## src/rtl/mc_controller.sv

```systemverilog
`timescale 1ns/1ps
// Multi-cycle control unit: sequences each instruction through FETCH/DECODE/EXEC/MEM/WB
// (plus MDWAIT for mult/div) and is the sole source of datapath write enables.
module mc_controller #(
    parameter int ALU_CTRL_W  = 5,
    parameter int MULT_CYCLES = 5,
    parameter int DIV_CYCLES  = 10,
    parameter int CNT_W       = 4
) (
    input  logic                  clk,
    input  logic                  reset,
    input  logic [5:0]            op,
    input  logic [5:0]            funct,
    input  logic                  zero,
    output logic                  pcWr,
    output logic                  irWr,
    output logic [1:0]            pcSrc,
    output logic [ALU_CTRL_W-1:0] aluCtrl,
    output logic                  grfWr,
    output logic [1:0]            grfDst,
    output logic [1:0]            grfSrc,
    output logic                  hiLoSel,
    output logic                  dmWr,
    output logic                  mdStart,
    output logic [1:0]            mdOp,
    output logic                  mdBusy,
    output logic                  illegal,
    output logic [2:0]            dbg_state
);

    // dbg_state encoding: FETCH=0 DECODE=1 EXEC=2 MEM=3 WB=4 MDWAIT=5
    typedef enum logic [2:0] {
        S_FETCH  = 3'd0,
        S_DECODE = 3'd1,
        S_EXEC   = 3'd2,
        S_MEM    = 3'd3,
        S_WB     = 3'd4,
        S_MDWAIT = 3'd5
    } state_t;

    localparam logic [CNT_W-1:0] MULT_LOAD = CNT_W'(MULT_CYCLES - 1);
    localparam logic [CNT_W-1:0] DIV_LOAD  = CNT_W'(DIV_CYCLES - 1);

    state_t           state;
    logic [CNT_W-1:0] cnt;

    logic is_r, is_addu, is_subu, is_jr, is_mfhi, is_mflo;
    logic is_mult, is_multu, is_div, is_divu, is_md;
    logic is_ori, is_lui, is_lw, is_sw, is_beq, is_jal, legal;
    logic [CNT_W-1:0] md_load;
    logic [1:0]       md_op;

    always_comb begin
        is_r     = (op == 6'h00);
        is_addu  = is_r && (funct == 6'h21);
        is_subu  = is_r && (funct == 6'h23);
        is_jr    = is_r && (funct == 6'h08);
        is_mfhi  = is_r && (funct == 6'h10);
        is_mflo  = is_r && (funct == 6'h12);
        is_mult  = is_r && (funct == 6'h18);
        is_multu = is_r && (funct == 6'h19);
        is_div   = is_r && (funct == 6'h1A);
        is_divu  = is_r && (funct == 6'h1B);
        is_ori   = (op == 6'h0D);
        is_lui   = (op == 6'h0F);
        is_lw    = (op == 6'h23);
        is_sw    = (op == 6'h2B);
        is_beq   = (op == 6'h04);
        is_jal   = (op == 6'h03);
        is_md    = is_mult | is_multu | is_div | is_divu;
        legal    = is_addu | is_subu | is_jr | is_mfhi | is_mflo | is_md |
                   is_ori | is_lui | is_lw | is_sw | is_beq | is_jal;
        md_op    = {is_div | is_divu, is_multu | is_divu};
        md_load  = (is_div | is_divu) ? DIV_LOAD : MULT_LOAD;
    end

    always_ff @(posedge clk or negedge reset) begin
        if (!reset) begin
            state <= S_FETCH;
            cnt   <= '0;
        end else begin
            case (state)
                S_FETCH:  state <= S_DECODE;
                S_DECODE: state <= (is_jal || is_jr || !legal) ? S_FETCH : S_EXEC;
                S_EXEC: begin
                    if (is_md) begin
                        cnt   <= md_load;
                        state <= (md_load != '0) ? S_MDWAIT : S_FETCH;
                    end else if (is_lw || is_sw) begin
                        state <= S_MEM;
                    end else if (is_beq) begin
                        state <= S_FETCH;
                    end else begin
                        state <= S_WB;
                    end
                end
                S_MEM:    state <= is_lw ? S_WB : S_FETCH;
                S_WB:     state <= S_FETCH;
                S_MDWAIT: begin
                    // Leave on the cycle the counter steps from 1 to 0.
                    if (cnt != '0) cnt <= cnt - CNT_W'(1);
                    if (cnt <= CNT_W'(1)) state <= S_FETCH;
                end
                default:  state <= S_FETCH;
            endcase
        end
    end

    // Outputs are decoded combinationally and forced idle while reset is held.
    always_comb begin
        pcWr    = 1'b0;
        irWr    = 1'b0;
        pcSrc   = 2'd0;
        aluCtrl = '0;
        grfWr   = 1'b0;
        grfDst  = 2'd0;
        grfSrc  = 2'd0;
        hiLoSel = 1'b0;
        dmWr    = 1'b0;
        mdStart = 1'b0;
        mdOp    = 2'd0;
        mdBusy  = 1'b0;
        illegal = 1'b0;
        if (reset) begin
            case (state)
                S_FETCH: begin
                    irWr = 1'b1;
                    pcWr = 1'b1;
                end
                S_DECODE: begin
                    if (is_jal) begin
                        pcWr   = 1'b1;
                        pcSrc  = 2'd2;
                        grfWr  = 1'b1;
                        grfDst = 2'd2;
                        grfSrc = 2'd2;
                    end else if (is_jr) begin
                        pcWr  = 1'b1;
                        pcSrc = 2'd3;
                    end else if (!legal) begin
                        illegal = 1'b1;
                    end
                end
                S_EXEC: begin
                    if (is_addu)        aluCtrl = ALU_CTRL_W'(1);
                    if (is_subu)        aluCtrl = ALU_CTRL_W'(2);
                    if (is_ori)         aluCtrl = ALU_CTRL_W'(6);
                    if (is_lui)         aluCtrl = ALU_CTRL_W'(7);
                    if (is_lw || is_sw) aluCtrl = ALU_CTRL_W'(8);
                    if (is_beq) begin
                        aluCtrl = ALU_CTRL_W'(2);
                        pcWr    = zero;
                        pcSrc   = zero ? 2'd1 : 2'd0;
                    end
                    if (is_md) begin
                        mdStart = 1'b1;
                        mdOp    = md_op;
                        mdBusy  = (md_load != '0);
                    end
                end
                S_MEM: dmWr = is_sw;
                S_WB: begin
                    grfWr = 1'b1;
                    if (is_ori || is_lui || is_lw) grfDst = 2'd1;
                    if (is_lw) grfSrc = 2'd1;
                    if (is_mfhi || is_mflo) grfSrc = 2'd3;
                    hiLoSel = is_mfhi;
                end
                S_MDWAIT: mdBusy = (cnt != '0);
                default: ;
            endcase
        end
    end

    assign dbg_state = state;

endmodule

```

## config.mk

```make
export PLATFORM = ihp-sg13g2
export DESIGN_NAME = mc_controller
export DESIGN_NICKNAME = d
export VERILOG_FILES = /design/src/rtl/mc_controller.sv
export SDC_FILE = /design/constraint.sdc
export NUM_CORES = 1
export LEC_CHECK = 0
export BUFFER_PORTS_ARGS = -buffer_cell sg13g2_buf_4
export CAP_MARGIN = 20
export CORE_AREA = 30 30 93 96
export CTS_CLUSTER_DIAMETER = 200
export DETAILED_ROUTE_END_ITERATION = 7
export DIE_AREA = 0 0 123 126
export GPL_TIMING_DRIVEN = 0
export SYNTH_ARGS = -nofsm -noshare
export SYNTH_HDL_FRONTEND = slang
export SYNTH_SLANG_ARGS = --single-unit
export TNS_END_PERCENT = 5
```

## constraint.sdc

```tcl
create_clock -name clk -period 1.7 [get_ports clk]
set_input_delay 0.34 -clock clk [delete_from_list [all_inputs] [get_ports clk]]
set_output_delay 0.34 -clock clk [all_outputs]
set_load 0.05 [all_outputs]
```

## ihp-sg13g2_excerpts/config.mk

```make
# From ihp-sg13g2/config.mk (excerpt)
# A value set with ?= is a default, which the design's own settings replace.
export DONT_USE_CELLS += \
sg13g2_lgcp_1 \
sg13g2_sighold \
sg13g2_slgcp_1 \
sg13g2_dfrbp_2
export CORE_MARGIN ?= 17.5
export PLACE_DENSITY ?= 0.65
export MIN_ROUTING_LAYER    ?= Metal2
export MAX_ROUTING_LAYER    ?= Metal5
```

## ihp-sg13g2_excerpts/tech.lef

```lef
# From ihp-sg13g2/lef/sg13g2_tech.lef (excerpt)
LAYER Metal2
  TYPE ROUTING ;
  DIRECTION VERTICAL ;
  PITCH 0.48 ;
  WIDTH 0.20 ;
END Metal2
LAYER Metal3
  TYPE ROUTING ;
  DIRECTION HORIZONTAL ;
  PITCH 0.42 ;
  WIDTH 0.20 ;
END Metal3
LAYER Metal4
  TYPE ROUTING ;
  DIRECTION VERTICAL ;
  PITCH 0.48 ;
  WIDTH 0.20 ;
END Metal4
LAYER Metal5
  TYPE ROUTING ;
  DIRECTION HORIZONTAL ;
  PITCH 0.42 ;
  WIDTH 0.20 ;
END Metal5
# From ihp-sg13g2/lef/sg13g2_stdcell.lef (excerpt)
SITE CoreSite
  CLASS CORE ;
  SIZE 0.48 BY 3.78 ;
END CoreSite
```

## ihp-sg13g2_excerpts/setRC.tcl

```tcl
# From ihp-sg13g2/setRC.tcl (excerpt)
# kohm/um and pF/um, for estimates until the routed wires are extracted.
set_layer_rc -layer Metal2 -resistance 2.53519E-03 -capacitance 1.69121E-04
set_layer_rc -layer Metal3 -resistance 1.54329E-03 -capacitance 1.82832E-04
set_layer_rc -layer Metal4 -resistance 6.31424E-04 -capacitance 1.66454E-04
set_layer_rc -layer Metal5 -resistance 6.84051E-04 -capacitance 8.57431E-05
set_wire_rc -signal -resistance 2.07259E-03 -capacitance 1.73072E-04
set_wire_rc -clock -resistance 2.48603E-03 -capacitance 1.44812E-04
```

## ihp-sg13g2_excerpts/cells.lib

```liberty
/* Parts of the Liberty data used for synthesis and timing (excerpt, values as in the source). It
   holds, for a selection of cell families, the type with the most total area after synthesis (run
   1). It also covers part of the worst setup path after synthesis (run 1). Delay tables are given
   for some arcs of that path. The other tables are samples, cut to their first index points.
   Everything else is left out. */
/* ihp-sg13g2/lib/sg13g2_stdcell_typ_1p20V_25C.lib */
library (sg13g2_stdcell_typ_1p20V_25C) {
  delay_model : table_lookup;
  capacitive_load_unit (1,pf);
  leakage_power_unit : "1pW";
  time_unit : "1ns";
  voltage_unit : "1V";
  nom_temperature : 25;
  nom_voltage : 1.2;
  operating_conditions (sg13g2_stdcell_typ_1p20V_25C) {
    process : 1;
    temperature : 25;
    voltage : 1.2;
  }
  lu_table_template (TIMING_DELAY_7x7ds1) {
    variable_1 : input_net_transition;
    variable_2 : total_output_net_capacitance;
  }
  power_lut_template (passive_POWER_7x1ds1) {
    variable_1 : input_transition_time;
  }
  cell (sg13g2_and2_1) {
    area : 9.072;
    pin (X) {
      direction : "output";
      function : "(A*B)";
      timing () {
        related_pin : "B";
        timing_sense : positive_unate;
        timing_type : combinational;
        cell_rise (TIMING_DELAY_7x7ds1) {
          index_1 ("0.0186, 0.0966, 0.174, 0.3294, 0.6408, 1.263, 2.5074");
          index_2 ("0.001, 0.0234, 0.039, 0.0648, 0.108, 0.18, 0.3");
          values ( \
            "0.0708644, 0.139707, 0.183297, 0.254913, 0.374553, 0.573992, 0.906072", \
            "0.101782, 0.171414, 0.21506, 0.286705, 0.406499, 0.60576, 0.938076", \
            "0.12286, 0.19369, 0.237393, 0.309169, 0.428788, 0.628273, 0.960245", \
            "0.153264, 0.226618, 0.270243, 0.341977, 0.461873, 0.661303, 0.993491", \
            "0.194895, 0.275986, 0.319144, 0.390797, 0.510158, 0.709518, 1.04161", \
            "0.249501, 0.343695, 0.388548, 0.460117, 0.57928, 0.778562, 1.11102", \
            "0.321032, 0.436225, 0.485923, 0.559083, 0.679413, 0.879465, 1.2122" \
          );
        }
      }
    }
    pin (A) {
      direction : "input";
      capacitance : 0.00254256;
    }
    pin (B) {
      direction : "input";
      capacitance : 0.00253612;
    }
  }
  cell (sg13g2_dfrbpq_1) {
    area : 48.9888;
    cell_leakage_power : 510.516;
    pin (Q) {
      direction : "output";
      function : "IQ";
    }
    pin (CLK) {
      direction : "input";
      capacitance : 0.00276968;
      internal_power () {
        rise_power (passive_POWER_7x1ds1) {
          index_1 ("0.0186, 0.0966");
          values ( \
            "0.0110468, 0.0106605" \
          );
        }
      }
    }
    pin (D) {
      direction : "input";
      capacitance : 0.00141962;
    }
    pin (RESET_B) {
      direction : "input";
      capacitance : 0.00508666;
    }
    ff (IQ,IQN) {
      clear : "RESET_B'";
      clocked_on : "CLK";
      next_state : "D";
    }
  }
  cell (sg13g2_nand3_1) {
    area : 9.072;
    pin (Y) {
      direction : "output";
      function : "!(A*B*C)";
      timing () {
        related_pin : "A";
        timing_sense : negative_unate;
        timing_type : combinational;
        cell_fall (TIMING_DELAY_7x7ds1) {
          index_1 ("0.0186, 0.0966, 0.174, 0.3294, 0.6408, 1.263, 2.5074");
          index_2 ("0.001, 0.0234, 0.039, 0.0648, 0.108, 0.18, 0.3");
          values ( \
            "0.0439296, 0.180243, 0.273306, 0.426913, 0.684112, 1.11264, 1.82685", \
            "0.0694206, 0.217081, 0.310674, 0.464647, 0.722055, 1.15111, 1.86538", \
            "0.0856332, 0.252329, 0.347774, 0.502035, 0.759518, 1.18809, 1.90242", \
            "0.108146, 0.311207, 0.416124, 0.575859, 0.834069, 1.2623, 1.97746", \
            "0.140848, 0.401689, 0.527262, 0.708536, 0.98259, 1.41476, 2.12781", \
            "0.187646, 0.531913, 0.692326, 0.915855, 1.23504, 1.70455, 2.43509", \
            "0.254861, 0.712685, 0.926169, 1.21319, 1.61689, 2.17871, 2.99382" \
          );
        }
      }
    }
    pin (A) {
      direction : "input";
      capacitance : 0.00287977;
    }
    pin (B) {
      direction : "input";
      capacitance : 0.00300949;
    }
    pin (C) {
      direction : "input";
      capacitance : 0.00297917;
    }
  }
  cell (sg13g2_nor2_1) {
    area : 7.2576;
    cell_leakage_power : 82.9235;
    pin (Y) {
      direction : "output";
      function : "!(A+B)";
      timing () {
        related_pin : "B";
        timing_sense : negative_unate;
        timing_type : combinational;
        cell_rise (TIMING_DELAY_7x7ds1) {
          index_1 ("0.0186, 0.0966, 0.174, 0.3294, 0.6408, 1.263, 2.5074");
          index_2 ("0.001, 0.0234, 0.039, 0.0648, 0.108, 0.18, 0.3");
          values ( \
            "0.0354437, 0.167884, 0.257977, 0.406183, 0.654438, 1.06774, 1.75696", \
            "0.0583183, 0.203188, 0.293381, 0.442158, 0.690831, 1.10461, 1.79402", \
            "0.0706742, 0.236449, 0.327929, 0.476635, 0.725244, 1.14, 1.82824", \
            "0.0875366, 0.294866, 0.395804, 0.54924, 0.798443, 1.21217, 1.90141", \
            "0.110238, 0.382659, 0.507416, 0.682432, 0.944948, 1.36212, 2.05097", \
            "0.139966, 0.503209, 0.664244, 0.885028, 1.19355, 1.64636, 2.34522", \
            "0.178398, 0.659607, 0.878351, 1.16965, 1.5666, 2.11326, 2.89652" \
          );
        }
      }
    }
    pin (A) {
      direction : "input";
      capacitance : 0.00304068;
    }
    pin (B) {
      direction : "input";
      capacitance : 0.00291906;
    }
  }
  cell (sg13g2_o21ai_1) {
    area : 9.072;
    cell_leakage_power : 126.64;
    pin (Y) {
      direction : "output";
      function : "!((A1+A2)*B1)";
    }
    pin (A1) {
      direction : "input";
      capacitance : 0.00337155;
    }
    pin (A2) {
      direction : "input";
      capacitance : 0.0033406;
    }
    pin (B1) {
      direction : "input";
      capacitance : 0.00320963;
    }
  }
}
```

Cells and area after synthesis (run 1), for the excerpt's cell types
{ "synth_cells_by_type": {"columns": ["lib_cell", "n", "area_um2"], "rows": [
  ["dfrbpq_1", 7, 342.9],
  ["nor2_1", 16, 116.1],
  ["o21ai_1", 10, 90.7],
  ["nand3_1", 8, 72.6],
  ["and2_1", 5, 45.4],
  ["other types (20)", 74, 696.7],
  ["all cells", 120, 1364.4]
]} }

Slew, load and delay along the worst setup path after synthesis (run 1)
No wires, ideal clock.
{ "synth_launch": {"kind": "input port to output port", "port_arrival_ns": 0.3400} }
{ "synth_path_arcs": {"columns": ["lib_cell", "pins", "edge_in_out", "in_slew_ns", "load_cap_pF", "arc_delay_ns"], "rows": [
  ["nor4_2", "A->Y", "fall->rise", 0.0000, 0.0113, 0.1671],
  ["and2_1", "B->X", "rise->rise", 0.1552, 0.0114, 0.1506],
  ["nand3_1", "A->Y", "rise->fall", 0.0614, 0.0057, 0.0876],
  ["nor2_1", "B->Y", "fall->rise", 0.0778, 0.0526, 0.3631],
  ["and2_1", "B->X", "rise->rise", 0.4427, 0.0500, 0.3186]
]} }
{ "synth_capture": {"arrival_ns": 1.4271, "required_ns": 1.3600, "path_slack_ns": -0.0671} }

==> out/metrics.cfg, run 1 <==
[synthesis]
synth.yosys.seq_area_share = 0.251
synth_compound_area_frac = 0.164
synth.area.mux_share = 0.0266
yosys.area_share.xor_xnor = 0
syn-cell-area_um2 = 1360
yosys.area_share.simple = 0.493
ys_seq_elements = 7
synthCells = 120
syn_nets = 135
syn_area_per_cell_um2 = 11.4
synth_comb_area_leader = simple AND/OR/NAND/NOR gates
synth_cell_types = 25
synth_warnings = 1

[clock_network]
clk_root_buffer_cell = buf_2
cts_tree = built
cts_max_path_buffers = 2
cts_buffers = 3
worstSkewPairLatency_ps = 160
cts.sinks = 7
clk_pin_slew_ps = 40
htreeDepth = 1

[timing]
hold_viol_final = 0
drv_fanout = 0
period_share = 0.965
rsz0062_at_grt = yes
final.setup.tns_ps = 0
drv_slew = 0
fin_worst_skew_ps = 4.17
tightest_slew_ps = 291
postLayoutSetupSlackWorst_ps = 59.8
max-slew-margin-rel = 0.884
fin_crit_ps = 1640
max_freq_ghz = 0.610
setup_viol_count_final = 0
whs_ps = 350

[worst_setup_path]
cp_max_fo = 5
crit_path_end_kind = output pin
reg2reg_depth = 6
r2r-start = dbg_state[0]
crit_type = in -> out
reg2reg_slack_ps = 600
crit_required_ps = 1360
rr_endpoint = cnt[0]
cp.arrival_ps = 1300
start_kind = input pin

[detailed_routing]
drt_wl_total_um = 4270
drc_errors = 0
dr.pass1.iters = 4
wl_per_cell_um = 25.9
drt-vias-per-instance = 5.75
vias = 948
drtAntennaViolNets = 0
drtIter0Drc = 65

[final_layout]
layout-drive-gt1-share = 0.291
fillers = 255
area_growth_pct = 46.5
design_area_um2 = 2000
layout.cells.non_filler = 165
nets = 181
num_antenna_cells = 0

[grt]
antenna_found_initial = 0
grt_use_total = 0.0374
grt_max_degree = 9
grt_pass1_wl_um = 6530
top_usage_layer = Metal2
overflow = 0
use_metal3 = 0.0572
grtUsagemetal4 = 0
metal2_usage = 0.0974
grt_pass1_vias = 968

[floorplan]
die_x_um = 123
die_area_um2 = 15500
initial_core_util = 0.340
io_pins = 39
die_y_um = 126
row_count = 17
core-area_um2 = 4010
tapCellCount = 0

[placed_design]
place_ws_ps = -147
gp_congestion = 0.549
placed_area_um2 = 1920
dp_hpwl_um = 3680
dp.cells = 159
io_buffer_count = 37

[min_path]
whs_path_depth = 2
min_to = cnt[1]
min_from = cnt[1]
hp-class = reg -> reg

[power]
p_leak_nw = 137
vdd_ir_drop_max_mv = 1.86
p_per_area_nw_per_um2 = 302

[status]
status = finished clean

[run]
drv_cap = 0

==> sequential cells by signal (all words and copies together) (netlist names) <==
signal / count
cnt: 4
dbg_state: 3
==> stage by stage <==
stage                     power (mW)   util
final                          0.603  0.499
after global routing           0.638  0.499
after CTS                      0.605  0.493
after detailed placement       0.524  0.479
after global placement         0.513  0.475
after floorplan                0.424      -
==> Yosys cell counts <==
cell type / instances / share of area
tielo: 1 / 0.0053
inv_1: 12 / 0.048
a21oi_1: 6 / 0.040
a221oi_1: 3 / 0.032
nand2b_1: 6 / 0.040
a21o_1: 1 / 0.0093
nand3_1: 8 / 0.053
and4_1: 4 / 0.043
nor4_2: 1 / 0.016
buf_2: 1 / 0.0066
or4_1: 1 / 0.011
a22oi_1: 2 / 0.016
nor2b_1: 10 / 0.066
dfrbpq_1: 7 / 0.25
nand2_1: 10 / 0.053
nand4_1: 1 / 0.0080
nand3b_1: 1 / 0.0093
or2_1: 5 / 0.033
o21ai_1: 10 / 0.066
nor2_1: 16 / 0.085
mux2_1: 2 / 0.027
nor3_1: 4 / 0.027
nor4_1: 2 / 0.016
and2_1: 5 / 0.033
buf_1: 1 / 0.0053
==> timing repair <==
item,in CTS,in global routing
hold buffers,0,0
setup buffers,1,1
gates resized for setup,3,2
pin swaps,0,1
setup endpoints to repair,7,4
==> cell type report <==
class	count	area, um2	area share
clock inverters	1	5.44	0.00272
multi-input cells	98	954	0.477
clock buffers	3	27.2	0.0136
plain buffers	2	16.3	0.00817
tie cells	1	7.26	0.00363
repair buffers	41	581	0.290
inverters	12	65.3	0.0327
flip-flops and latches	7	343	0.172
==> cell families (layout without fill, tap and decap cells) <==
logic type	Yosys count	count (layout)
flip-flops	7	7
buffers and inverters	14	59
multiplexers	2	2
other	1	1
AND/OR/NAND/NOR	74	74
AO/OA/AOI/OAI	22	22
==> critical path: stages <==
cell and delay (ps):
buf_4 80, nor2b_1 110, mux2_1 170, nor2b_1 80, a221oi_1 190, and4_1 210, buf_4 130
==> how the worst max path moves through the flow <==
| stage | start | depth (start not counted) | endpoint | slack (ps) |
|---|---|---|---|---|
| final | funct[0] | 7 | illegal | 60 |
| after floorplan | op[4] | 4 | mdOp[1] | 80 |
| after global placement | funct[0] | 7 | illegal | 60 |
| after global routing | funct[0] | 7 | illegal | -7 |
| after CTS | reset | 8 | grfSrc[0] | 20 |
| after detailed placement | reset | 8 | grfSrc[0] | -150 |
==> metal layers <==
layer,wire (um),vias to the layer above
Metal5,0,-
Metal1,-,504
Metal3,1880,17
Metal2,2310,427
Metal4,80,0
==> report_power, final <==
| group | switching, mW | total [mW] | internal (mW) |
|---|---|---|---|
| Sequential | 0.0137 | 0.270 | 0.257 |
| Combinational | 0.150 | 0.256 | 0.105 |
| Clock | 0.0404 | 0.0771 | 0.0366 |
| Total | 0.205 | 0.603 | 0.398 |
==> placed cells by master, fill, tap and decap left out, types with 5 or more instances in the layout <==
| master | instances |
|---|---|
| a21oi_1 | 6 |
| and2_1 | 5 |
| buf_4 | 39 |
| dfrbpq_1 | 7 |
| inv_1 | 13 |
| nand2_1 | 9 |
| nand2b_1 | 6 |
| nand3_1 | 8 |
| nor2_1 | 15 |
| nor2b_1 | 9 |
| o21ai_1 | 10 |
| or2_1 | 5 |
Power figures use the tool's default switching activity.
==> run 2: changes to the inputs <==
--- a/config.mk
+++ b/config.mk
@@ -7,11 +7,14 @@
 export LEC_CHECK = 0
 export BUFFER_PORTS_ARGS = -buffer_cell sg13g2_buf_4
 export CAP_MARGIN = 20
-export CORE_AREA = 30 30 93 96
+export CELL_PAD_IN_SITES_DETAIL_PLACEMENT = 2
+export CELL_PAD_IN_SITES_GLOBAL_PLACEMENT = 2
+export CORE_MARGIN = 30
+export CORE_UTILIZATION = 28
 export CTS_CLUSTER_DIAMETER = 200
 export DETAILED_ROUTE_END_ITERATION = 7
-export DIE_AREA = 0 0 123 126
 export GPL_TIMING_DRIVEN = 0
+export PLACE_DENSITY_LB_ADDON = 0.1
 export SYNTH_ARGS = -nofsm -noshare
 export SYNTH_HDL_FRONTEND = slang
 export SYNTH_SLANG_ARGS = --single-unit
==> run 2 against run 1 <==
Effect of this change:
- wire length increased by 13%
- flip-flop and latch count unchanged
- critical path depth stayed put
- register-to-register slack lost 60 ps
- combinational power rose by 3%
- critical endpoint unchanged
==> out/metrics.cfg, run 2 (synthesized netlist as in run 1, its figures left out) <==
[clock_network]
cts_max_path_buffers = 2
worstSkewPairLatency_ps = 150
cts.sinks = 7
cts_buffers = 3
htreeDepth = 1
hold_buffers = 0
clk_pin_slew_ps = 50
clk_root_buffer_cell = buf_2
cts_tree = built

[final_layout]
nets = 185
area_growth_pct = 50.0
final_common_cell = buf_4
final_cell_mix = 38 x buf_4, 15 x nor2_1, 13 x inv_1, 10 x o21ai_1
num_antenna_cells = 0
layout.cells.non_filler = 169
top_register = cnt
layout-drive-gt1-share = 0.296
largest_reg_flops = 4

[status]
status = finished clean

[timing]
final.setup.tns_ps = 0
hold_viol_final = 0
fin_worst_skew_ps = 8.18
tightest_slew_ps = 241
fin_crit_ps = 1680
postLayoutSetupSlackWorst_ps = 15.0
rsz0062_at_grt = yes
drv_fanout = 0
period_share = 0.991
max_freq_ghz = 0.593
drv_slew = 0
max-slew-margin-rel = 0.904
setup_viol_count_final = 0

[floorplan]
die_area_um2 = 16800
die_x_um = 130
row_count = 18
initial_core_util = 0.290
tapCellCount = 0
die_y_um = 130
io_pins = 39
core-area_um2 = 4700

[min_path]
hp-class = reg -> reg
whs_path_depth = 2

[worst_setup_path]
cp_max_fo = 5
start_kind = input pin
reg2reg_slack_ps = 540
crit_type = in -> out
crit_path_end_kind = output pin
crit_required_ps = 1360
reg2reg_depth = 6
cp.arrival_ps = 1340

[detailed_routing]
vias = 957
wl_metal3_um = 1720
drt-vias-per-instance = 5.66
wl_metal2_um = 3050
drtAntennaViolNets = 0
dr.pass1.iters = 4
wl_per_cell_um = 28.4
dr_wl_metal4_um = 30
drc_errors = 0
drtIter0Drc = 48
drt_wl_total_um = 4800

[placed_design]
dp.cells = 159
dp_hpwl_um = 4100
io_buffer_count = 37
gp_congestion = 0.519
place_ws_ps = -212

[grt]
grt_pass1_wl_um = 7200
overflow = 0
grt_max_degree = 9
grt_pass1_vias = 1003
antenna_found_initial = 0
grt_use_total = 0.0374

[power]
vdd_ir_drop_max_mv = 2.02
p_per_area_nw_per_um2 = 298
p_leak_nw = 173

[run]
drv_cap = 0

## run 2: cell types whose count changed in the layout (fill, tap and decap cells not counted)
cell / change
and2_1: -1
and2_2: +1
buf_1: +4
buf_4: -1
buf_8: +1
nor3_1: -1
nor3_2: +1
## run 2: worst paths after layout
check | end | from
min in group asynchronous | dbg_state[2] | reset
worst max-delay path | illegal | funct[0]
worst max register to register | cnt[0] | dbg_state[0]
worst min register to register | cnt[1] | cnt[1]
worst min-delay path | cnt[1] | cnt[1]
max in group asynchronous | dbg_state[0] | reset
## run 2: per-layer routing
| metal | part of all wire | global-route usage | vias to the layer above |
|---|---|---|---|
| Metal1 | - | - | 518 |
| Metal2 | 0.63 | 0.107 | 433 |
| Metal3 | 0.36 | 0.0495 | 6 |
| Metal4 | 0.0062 | 0 | 0 |
| Metal5 | 0 | 0 | - |
## run 2: critical path, cell delays in order
cell and delay, ps:
buf_4 80, nor2b_1 110, mux2_1 170, nor2b_1 70, a221oi_1 220, and4_1 220
buf_4 130
## run 2: area by class of cell
cell class	instances	area [um2]
timing repair buffer	45	619
inverter	12	65.3
fill	346	2660
sequential	7	343
clock buffer	3	27.2
buffer	2	16.3
tie	1	7.26
multi-input combinational	98	963
clock inverter	1	5.44
## run 2: per-stage QoR
stage,area [um2],hold slack [ps],utilization,power [mW]
global placement,1910,322,0.405,0.517
floorplan,1370,301,-,0.424
detailed placement,1920,337,0.408,0.531
global route,2050,374,0.435,0.641
finish,2050,366,0.435,0.610
CTS,1990,371,0.423,0.611
## run 2: power breakdown
group	internal (mW)	total, mW	switching [mW]
clock network	0.0366	0.0750	0.0383
logic	0.107	0.264	0.157
registers	0.257	0.271	0.0144
total	0.400	0.610	0.210
## run 2: repair_timing
action / in CTS / in global routing
setup buffers: 2 / 4
endpoints found under the setup margin: 11 / 6
resized for setup: 4 / 4
pin swaps: 1 / 2
==> run 3: changes to the inputs <==
--- a/config.mk
+++ b/config.mk
@@ -15,6 +15,7 @@
 export DETAILED_ROUTE_END_ITERATION = 7
 export GPL_TIMING_DRIVEN = 0
 export PLACE_DENSITY_LB_ADDON = 0.1
+export RECOVER_POWER = 100
 export SYNTH_ARGS = -nofsm -noshare
 export SYNTH_HDL_FRONTEND = slang
 export SYNTH_SLANG_ARGS = --single-unit
==> run 3 against run 2 <==
Effect of this change:
- combinational power down 6%
- clock skew is essentially flat
- hold slack got worse by 0.99 ps
- first-iteration DRC count shrank 42%
- count of clock-buffer cells in the layout unchanged
- via count is 0.84% higher
- sequential share of layout area grew 0.68 points
- global-route usage did not move
- critical path depth stayed put
- sequential power barely moved
- critical path type unchanged
- largest cell class unchanged
- largest power group unchanged
- highest routed layer unchanged
==> out/metrics.cfg, run 3 (synthesized netlist as in run 1, its figures left out) <==
[timing]
max-slew-margin-rel = 0.906
tightest_slew_ps = 235
max_freq_ghz = 0.597
rsz0062_at_grt = yes
final.setup.tns_ps = 0
setup_viol_count_final = 0
postLayoutSetupSlackWorst_ps = 24.6
hold_viol_final = 0
period_share = 0.986
fin_worst_skew_ps = 8.13
drv_fanout = 0
drv_slew = 0
fin_crit_ps = 1680

[grt]
grt_max_degree = 9
top_usage_layer = Metal2
use_metal3 = 0.0495
grt_use_total = 0.0374
grt_pass1_wl_um = 7200
grtUsagemetal4 = 0
metal2_usage = 0.107
grt_pass1_vias = 1003
antenna_found_initial = 0
overflow = 0

[worst_setup_path]
cp.arrival_ps = 1340
reg2reg_slack_ps = 550
crit_path_end_kind = output pin
crit_required_ps = 1360
r2r-start = dbg_state[0]
rr_endpoint = cnt[0]
reg2reg_depth = 6
crit_type = in -> out
cp_max_fo = 5
start_kind = input pin

[detailed_routing]
drt-vias-per-instance = 5.71
drc_errors = 0
vias = 965
drtIter0Drc = 28
drt_wl_total_um = 4830
dr.pass1.iters = 4
wl_per_cell_um = 28.6
drtAntennaViolNets = 0

[clock_network]
hold_buffers = 0
worstSkewPairLatency_ps = 150
cts.sinks = 7
cts_tree = built
clk_pin_slew_ps = 50
htreeDepth = 1
cts_buffers = 3
clk_root_buffer_cell = buf_2
cts_max_path_buffers = 2

[final_layout]
largest_reg_flops = 4
final_common_cell = buf_4
area_growth_pct = 44.1
num_antenna_cells = 0
fillers = 353
utilization = 0.418
design_area_um2 = 1970
final_cell_mix = 27 x buf_4, 18 x buf_1, 15 x nor2_1, 13 x inv_1, 10 x o21ai_1
nets = 185
top_register = cnt
layout-drive-gt1-share = 0.231

[run]
drv_cap = 0

[placed_design]
gp_congestion = 0.519
place_ws_ps = -212
dp_hpwl_um = 4100
placed_area_um2 = 1920
io_buffer_count = 37

[floorplan]
initial_core_util = 0.290
core-area_um2 = 4700
die_area_um2 = 16800
row_count = 18
die_x_um = 130
io_pins = 39
tapCellCount = 0
die_y_um = 130

[power]
p_seq_frac = 0.454
power.internal_uw = 386
pwr-share-clk = 0.126
p_leak_nw = 174
power.switching_uw = 208
pwr-share-comb = 0.420
switching_share = 0.351
p_per_area_nw_per_um2 = 302
vdd_ir_drop_max_mv = 2.06

[min_path]
min_to = cnt[1]
hp-class = reg -> reg
min_from = cnt[1]
whs_path_depth = 2

[status]
status = finished clean

## run 3: worst max-delay path by stage
stage,startpoint,end,depth (start not counted)
detailed placement,reset,grfSrc[0],8
finish,funct[0],illegal,7
global placement,reset,grfSrc[0],7
global route,funct[0],illegal,7
CTS,reset,grfSrc[0],8
floorplan,op[4],mdOp[1],4
## run 3: critical path, stage by stage
cell and delay, ps:
buf_4 80, nor2b_1 110, mux2_1 170, nor2b_1 80, a221oi_1 210, and4_1 210
buf_4 130
## run 3: layer usage
layer | vias up | wire length (um) | share of wire
Metal5 | - | 0 | 0
Metal4 | 0 | 30 | 0.0062
Metal3 | 6 | 1760 | 0.36
Metal2 | 443 | 3040 | 0.63
Metal1 | 516 | - | -
## run 3: area by class of cell
type / instances / area (um2) / share of cell area
Multi-Input combinational cell: 98 / 963 / 0.490
Tie cell: 1 / 7.26 / 0.00369
Clock inverter: 1 / 5.44 / 0.00277
Buffer: 2 / 16.3 / 0.00830
Clock buffer: 3 / 27.2 / 0.0138
Sequential cell: 7 / 343 / 0.174
Timing Repair Buffer: 45 / 539 / 0.274
Inverter: 12 / 65.3 / 0.0332
## run 3: through the flow
stage          cells  total power, mW  hold WS [ps]
2_1_floorplan    120            0.424           301
3_3_place_gp     157            0.517           322
3_5_place_dp     159            0.531           337
4_1_cts          165            0.611           371
5_1_grt          169            0.626           374
6_report         169            0.594           365
## run 3: power by group through the flow
stage	Sequential, mW	Combinational (mW)	Clock, mW
6_report	0.270	0.249	0.0750
3_3_place_gp	0.287	0.230	0
2_1_floorplan	0.303	0.121	0
5_1_grt	0.272	0.269	0.0852
3_5_place_dp	0.274	0.257	0
4_1_cts	0.271	0.262	0.0778
## run 3: timing repair
| item | 4_1_cts | 5_1_grt |
|---|---|---|
| endpoints found under the setup margin | 11 | 6 |
| setup buffers | 2 | 4 |
| pin swaps | 1 | 2 |
| resized for setup | 4 | 4 |
